$ cat config.mk
export PLATFORM = ihp-sg13g2
export DESIGN_NAME = counter_mod
export DESIGN_NICKNAME = d
export VERILOG_FILES = /design/src/rtl/counter_pkg.sv /design/src/rtl/counter_prescaler.sv /design/src/rtl/counter_mod.sv
export SDC_FILE = /design/constraint.sdc
export NUM_CORES = 1
export LEC_CHECK = 0
export ABC_AREA = 1
export BUFFER_PORTS_ARGS = -buffer_cell sg13g2_buf_2
export CORE_AREA = 18 18 81 84
export DETAILED_ROUTE_END_ITERATION = 8
export DIE_AREA = 0 0 99 102
export GPL_ROUTABILITY_DRIVEN = 0
export GPL_TIMING_DRIVEN = 0
export PLACE_DENSITY = 0.6
export SLEW_MARGIN = 40
export SYNTH_ARGS = -nofsm -noshare
export SYNTH_HDL_FRONTEND = slang
export SYNTH_SLANG_ARGS = --single-unit
$ cat constraint.sdc
create_clock -name clk -period 1.4 [get_ports clk]
set_input_delay 0.14 -clock clk [delete_from_list [all_inputs] [get_ports clk]]
set_output_delay 0.14 -clock clk [all_outputs]
set_load 0.02 [all_outputs]
$ cat src/rtl/counter_pkg.sv
`default_nettype none
// ============================================================================
// Module      : counter_pkg
// Description : Shared types and parameter-range limits for the modulo
//               counter and its prescaler.
// Revision    : 1.0 - initial release
// ============================================================================
package counter_pkg;

    // Behaviour when a step hits the count boundary.
    typedef enum logic {
        CNT_WRAP = 1'b0,
        CNT_SAT  = 1'b1
    } count_mode_e;

    localparam int CNT_MIN_WIDTH    = 2;
    localparam int CNT_MAX_WIDTH    = 32;
    localparam int CNT_MAX_PRESCALE = 65535;

endpackage : counter_pkg
`default_nettype wire

$ cat src/rtl/counter_prescaler.sv
`default_nettype none
// ============================================================================
// Module      : counter_prescaler
// Description : Divides the count enable. Counts enabled cycles
//               0..PRESCALE-1 and asserts step on the enabled cycle that
//               completes an interval.
//   clk     in  sole clock
//   reset   in  synchronous active-low reset
//   en      in  count enable
//   restart in  discard the partial interval (clear or load in the parent)
//   step    out one-cycle step request
// Revision    : 1.0 - initial release
// ============================================================================
module counter_prescaler
    import counter_pkg::*;
#(
    parameter int PRESCALE = 1
) (
    input  logic clk,
    input  logic reset,
    input  logic en,
    input  logic restart,
    output logic step
);

    // PRESCALE=1 still uses a one-bit counter that never leaves 0, so the
    // step equation is the same for every setting.
    localparam int                c_PS_W   = (PRESCALE > 1) ? $clog2(PRESCALE) : 1;
    localparam logic [c_PS_W-1:0] c_PS_MAX = c_PS_W'(PRESCALE - 1);

    generate
        if (PRESCALE < 1 || PRESCALE > CNT_MAX_PRESCALE) begin : g_bad_prescale
            $error("counter_prescaler: PRESCALE out of range 1..65535");
        end
    endgenerate

    logic [c_PS_W-1:0] r_cnt;
    logic              w_last;

    assign w_last = (r_cnt == c_PS_MAX);
    assign step   = en && w_last;

    always_ff @(posedge clk) begin
        if (!reset) begin
            r_cnt <= '0;
        end else if (restart) begin
            r_cnt <= '0;
        end else if (en) begin
            r_cnt <= w_last ? '0 : r_cnt + c_PS_W'(1);
        end
    end

endmodule : counter_prescaler
`default_nettype wire

$ cat src/rtl/counter_mod.sv
`default_nettype none
// ============================================================================
// Module      : counter_mod
// Description : Parametrised synchronous modulo counter with up/down
//               direction, parallel load with clamp, synchronous clear,
//               wrap or saturate boundary handling and an enable prescaler.
//   clk      in  sole clock
//   reset    in  synchronous active-low reset
//   en       in  count enable (through the prescaler)
//   up       in  1 = increment, 0 = decrement
//   clear    in  synchronous clear of count, prescaler, tc and ovf
//   load     in  parallel load request
//   load_val in  value to load (clamped to MODULUS-1)
//   count    out registered count
//   tc       out one-cycle pulse after a boundary step
//   ovf      out sticky boundary / clamp flag
// Revision    : 1.0 - initial release
// ============================================================================
module counter_mod
    import counter_pkg::*;
#(
    parameter int          WIDTH    = 8,
    parameter longint      MODULUS  = longint'(1) << WIDTH,
    parameter count_mode_e MODE     = CNT_WRAP,
    parameter int          PRESCALE = 1
) (
    input  logic             clk,
    input  logic             reset,
    input  logic             en,
    input  logic             up,
    input  logic             clear,
    input  logic             load,
    input  logic [WIDTH-1:0] load_val,
    output logic [WIDTH-1:0] count,
    output logic             tc,
    output logic             ovf
);

    // One extra bit so MODULUS = 2**WIDTH never truncates in compares or
    // in the incremented value.
    localparam logic [WIDTH:0] c_MAX = (WIDTH+1)'(MODULUS - 1);

    generate
        if (WIDTH < CNT_MIN_WIDTH || WIDTH > CNT_MAX_WIDTH) begin : g_bad_width
            $error("counter_mod: WIDTH out of range 2..32");
        end
        if (MODULUS < 2 || MODULUS > (longint'(1) << WIDTH)) begin : g_bad_modulus
            $error("counter_mod: MODULUS out of range 2..2**WIDTH");
        end
    endgenerate

    // The MSB of r_count is always 0; it exists only so that compares and
    // the next-count mux work at WIDTH+1 bits.
    logic [WIDTH:0] r_count;
    logic           r_tc;
    logic           r_ovf;

    logic           w_step;
    logic           w_restart;
    logic [WIDTH:0] w_load_ext;
    logic           w_at_max;
    logic           w_at_min;
    logic           w_boundary;
    logic [WIDTH:0] w_next;

    assign w_restart = clear | load;

    counter_prescaler #(
        .PRESCALE (PRESCALE)
    ) u_prescaler (
        .clk     (clk),
        .reset   (reset),
        .en      (en),
        .restart (w_restart),
        .step    (w_step)
    );

    assign w_load_ext = {1'b0, load_val};
    assign w_at_max   = (r_count == c_MAX);
    assign w_at_min   = (r_count == '0);
    assign w_boundary = up ? w_at_max : w_at_min;

    always_comb begin
        w_next = r_count;
        if (up) begin
            if (!w_at_max)
                w_next = r_count + (WIDTH+1)'(1);
            else if (MODE == CNT_WRAP)
                w_next = '0;
            else
                w_next = c_MAX;
        end else begin
            if (!w_at_min)
                w_next = r_count - (WIDTH+1)'(1);
            else if (MODE == CNT_WRAP)
                w_next = c_MAX;
            else
                w_next = '0;
        end
    end

    always_ff @(posedge clk) begin
        if (!reset) begin
            r_count <= '0;
            r_tc    <= 1'b0;
            r_ovf   <= 1'b0;
        end else if (clear) begin
            r_count <= '0;
            r_tc    <= 1'b0;
            r_ovf   <= 1'b0;
        end else if (load) begin
            r_tc <= 1'b0;
            // Out-of-range loads clamp to the top code and flag overflow.
            if (w_load_ext > c_MAX) begin
                r_count <= c_MAX;
                r_ovf   <= 1'b1;
            end else begin
                r_count <= w_load_ext;
            end
        end else if (w_step) begin
            r_count <= w_next;
            r_tc    <= w_boundary;
            if (w_boundary)
                r_ovf <= 1'b1;
        end else begin
            r_tc <= 1'b0;
        end
    end

    assign count = r_count[WIDTH-1:0];
    assign tc    = r_tc;
    assign ovf   = r_ovf;

endmodule : counter_mod
`default_nettype wire

---- Word-level counts from Yosys, hierarchy flattened ----
Cells that the tools add are included.
storage, ports and cells
  bits in registers ....................... 12
  latch bits .............................. 0
  bits in writable memories ............... 0
  bits in read-only memories .............. 0
  output and inout port bits .............. 10
  word-level logic and storage cells ...... 34
  memories ................................ 0
operators by class
  add/sub/neg operators ................... 3
  multipliers ............................. 0
  divide/modulo/power cells ............... 0
  $lt $le $gt $ge ......................... 1
  equality and inequality tests ........... 2
  shift operators ......................... 0
  multiplexer cells ....................... 12
  bitwise logic cells ..................... 4
  reductions and logical operators ........ 8
operator list
  kind                 count
  $mux 9               5
  $add 9x1->9 const B  1
  $eq 9x8->1 const B   1
  $logic_not 9->1      1
  $sub 9x1->9 const B  1
  $gt 8x8->1 const B   1
  $mux 8               1
  $mux 1               6
  $reduce_bool 2->1    2
  $reduce_or 2->1      2
  $reduce_or 4->1      1
  $not 1->1            3
  $reduce_and 3->1     1
  $ne 2x1->1 const B   1
  $add 1x1->1 const B  1
  $logic_and 1x1->1    1
  $or 1x1->1           1

---- Logic depth before layout (Yosys ltp) ----
  depth after elaboration ................. 5
  depth in mapped cells ................... 8

---- By module ----
From an unflattened synthesis, not the netlist that was laid out.
unflattened totals
  cells, all modules ...................... 101
  area, all modules ....................... 1331.5 µm²
modules (own cells, without submodules)
  module             instances  cells an instance  area each (µm²)
  counter_mod        1          100                1324.2
  counter_prescaler  1          1                  7.3

---- Worst setup path before layout ----
Ideal clock, no wire load.
  path type ............................... register -> register
  start ................................... reg r_count[0]
  end ..................................... reg r_count[6]
  library setup time ...................... 0.124 ns
  arrival time ............................ 0.877 ns
  required time ........................... 1.276 ns
  setup slack ............................. 0.399 ns
  cell stages (with the launch flop) ...... 8
  period minus slack after synthesis ...... 1.001 ns
  path through ............................ dfrbpq_1 > nand3_1 > nor3_2 > nand3_1 > nand2_1 > xnor2_1 > nand2_1 > a21oi_2
between the ends
  longest elaborated chain between the ends .. 5
  elaborated cells on any way between the ends .. 9
ends and longest elaborated chain
  item                                 line                                  source
  from (decl)                          counter_mod.sv:54                     logic [WIDTH:0] r_count;
  from (signal assigned)               counter_mod.sv:115                    r_count <= c_MAX;
  from (signal assigned)               counter_mod.sv:118                    r_count <= w_load_ext;
  from (signal assigned)               counter_mod.sv:121                    r_count <= w_next;
  $sub 9x1->9 (tied with other cells)  counter_mod.sv:94                     w_next = r_count - (WIDTH+1)'(1);
  $mux 9 (on tied branches)            counter_mod.sv:93, counter_mod.sv:86
  $mux 9 *                             counter_mod.sv:85                     if (up) begin
  $mux 9 *                             counter_mod.sv:120                    end else if (w_step) begin
  $mux 9 *                             counter_mod.sv:111                    end else if (load) begin
Every way passes the cells marked *; elsewhere a longest branch is shown, timed or not. The select of a mux whose other input is x is not followed.
A chain may end at the register's enable or synchronous reset.

---- Final worst setup path ----
  start ................................... reg r_count[1]
  end ..................................... reg r_ovf, in the netlist ovf
between the ends
  longest elaborated chain between the ends .. 4
  elaborated cells on any way between the ends .. 5
ends and longest elaborated chain
  item                                           line                                  source
  $eq 9x8->1 or $logic_not 9->1 (tied branches)  counter_mod.sv:79, counter_mod.sv:80
  $mux 1 *                                       counter_mod.sv:81                     assign w_boundary = up ? w_at_max : w_at_min;
  $reduce_bool 2->1 (no line) *                  --
  $reduce_and 3->1 (no line) *                   --
  to (signal assigned)                           counter_mod.sv:106                    r_ovf <= 1'b0;
  to (signal assigned)                           counter_mod.sv:110                    r_ovf <= 1'b0;
  to (signal assigned)                           counter_mod.sv:116                    r_ovf <= 1'b1;
  to (decl)                                      counter_mod.sv:56                     logic r_ovf;
Every way passes the cells marked *; elsewhere a longest branch is shown, timed or not.

==> results.cfg <==
[route]
wirelength_mm = 2.52
dr.pass1.iters = 4
antenna_left = 0
drc = 0
vias_per_cell = 5.16
wl_per_cell_um = 18.9
vias = 686
drt-initial-drc-count = 45

[yosys]
synth_comb_area_leader = simple AND/OR/NAND/NOR gates
synthSimpleGateAreaFrac = 0.259
synth.avg_cell_area_sq_um = 13.6
yosysWarnings = 1
yosysTopAreaCell = dfrbpq_1
seq_area_frac_synth = 0.423
synth_top_area_frac = 0.423
netlist_area_sq_um = 1280
synth_xor_area_frac = 0.0341
synth_cell_types = 20
synth.area.mux_share = 0
syn_inst = 94
synth-seq-cells = 11
synth.area.top_cells = dfrbpq_1 42%, nand3_1 9.2%, nand2_1 6.8%, a22oi_1 6.8%, buf_1 5.7%
synth-compound-area-share = 0.175

[sta]
drv_fanout = 0
rsz0062_at_grt = no
worst_pin_slew_ns = 0.363
slew_headroom = 0.855
post-route-period-util = 0.849
min_period_ns = 1.19
fmax_ghz = 0.841
final.setup.worst_slack_ns = 0.211
skew_ns = 0.00842
setup_viol = 0
hold_violations = 0
setup_tns_ns = 0
finalMaxSlewViolations = 0
fin_hold_ws_ns = 0.197

[hold_path]
hold_class = in2reg

[cells_and_area]
final_cell_mix = 26 x buf_2, 13 x nand3_1, 12 x inv_1, 12 x nand2_1, 12 x buf_1
drive_gt1_frac = 0.233
final_common_cell = buf_2
antenna_cells = 0
areaGrowthSynthToFinish_pct = 25.7
fillerInstances = 279
fin_cells = 133
fin_nets = 148

[global_route]
grt_pass1_wl_mm = 4.08
grt_pass1_vias = 699
grtUsageTotal = 0.0378
gr-total-overflow = 0
grt_max_degree = 9
antenna_found_initial = 0

[pwr]
powerDensity_nw_per_um2 = 401
leakagePower_uw = 0.153
irDropWorstVdd_v = 0.00380

[clocking]
clk-insertion-delay-late_ns = 0.17
clock_path_buffers = 2
clk_pin_slew_worst_paths_ns = 0.06
cts_buffers = 3
cts_tree = done
htree_num_levels = 1
post-cts-setup-buffers = 0
ctsHoldBuffers = 0
root_buffer = buf_2
clkSinkCount = 11
cts_resized = 0

[setup_path]
cp.required_ns = 1.44
path_class = reg2reg
cp-end-kind = flop
crit_path_max_fanout = 6
cp.arrival_ns = 1.23
cp-start-kind = flop

[die]
start_util = 0.318
tap_cells = 0
dieHeight_um = 102
io_pins = 24
coreArea_sq_um = 4010
die_area_sq_um = 10100
num_rows = 17
die_w_um = 99

[job]
cap_violations = 0

[place]
place_ws_ns = 0.238
dp_hpwl_mm = 2.00
dp_cells = 129
portBuffers = 23

[outcome]
status = complete, no violations
==> kinds of logic after synthesis <==
family                    Yosys count
AOI/OAI and AO/OA                  22
other                               1
DFF                                11
xor gates and xnor gates            3
and+or+nand+nor                    36
buffers and inverters              21
==> layout make-up <==
| cell class | instances | area, sq um | share of cell area |
|---|---|---|---|
| Sequential cell | 11 | 539 | 0.336 |
| Clock inverter | 1 | 5.44 | 0.00339 |
| Timing Repair Buffer | 25 | 223 | 0.139 |
| Inverter | 11 | 59.9 | 0.0373 |
| Tie cell | 11 | 79.8 | 0.0498 |
| Multi-Input combinational cell | 61 | 597 | 0.372 |
| Buffer | 10 | 72.6 | 0.0452 |
| Clock buffer | 3 | 27.2 | 0.0170 |
==> path summary, 6_finish.rpt <==
| kind | startpoint | endpoint | slack (ns) | depth (start not counted) |
|---|---|---|---|---|
| max | r_count[1] | ovf | 0.21 | 6 |
| min | load_val[0] | r_count[0] | 0.20 | 3 |
| max reg2reg | r_count[1] | ovf | 0.21 | 6 |
| min reg2reg | r_count[8] | r_count[8] | 0.30 | 1 |
==> synthesized netlist by cell type <==
master / count
a21o_1: 1
a21oi_1: 7
a21oi_2: 1
a22oi_1: 8
and3_1: 1
buf_1: 10
dfrbpq_1: 11
inv_1: 11
nand2_1: 12
nand2b_1: 1
nand3_1: 13
nand3b_1: 1
nand4_1: 1
nor2_1: 2
nor2_2: 2
nor3_2: 2
nor4_1: 1
o21ai_1: 5
tiehi: 1
xnor2_1: 3
==> metrics by stage <==
| stage | total power (uW) | cell area [sq um] | utilization |
|---|---|---|---|
| floorplan | 504 | 1350 | - |
| global placement | 534 | 1560 | 0.388 |
| detailed placement | 537 | 1570 | 0.392 |
| CTS | 650 | 1600 | 0.400 |
| global route | 678 | 1600 | 0.400 |
| finish | 644 | 1600 | 0.400 |
==> metal layers <==
| layer | GRT usage | vias up | wire length, um |
|---|---|---|---|
| Metal4 | 0 | 0 | 19 |
| Metal2 | 0.0912 | 288 | 1360 |
| Metal1 | - | 390 | - |
| Metal3 | 0.0624 | 8 | 1140 |
| Metal5 | 0 | - | 0 |
==> state kept, by name, summed over array words and instances (netlist names) <==
register,flops
tc,1
ovf,1
r_count,9
==> report_power, final <==
part	internal, uW	switching, uW
clock network	45.1	70.1
logic	37.6	49.6
registers	433	8.11
total	516	128
==> critical path: stages (launching register included) <==
cell and delay [ns]:
dfrbpq_1 0.26, nand3_1 0.21, nor3_2 0.16, nand4_1 0.16, nand2_1 0.10, nand3_1 0.12
o21ai_1 0.06
(Power assumes the default switching activity.)
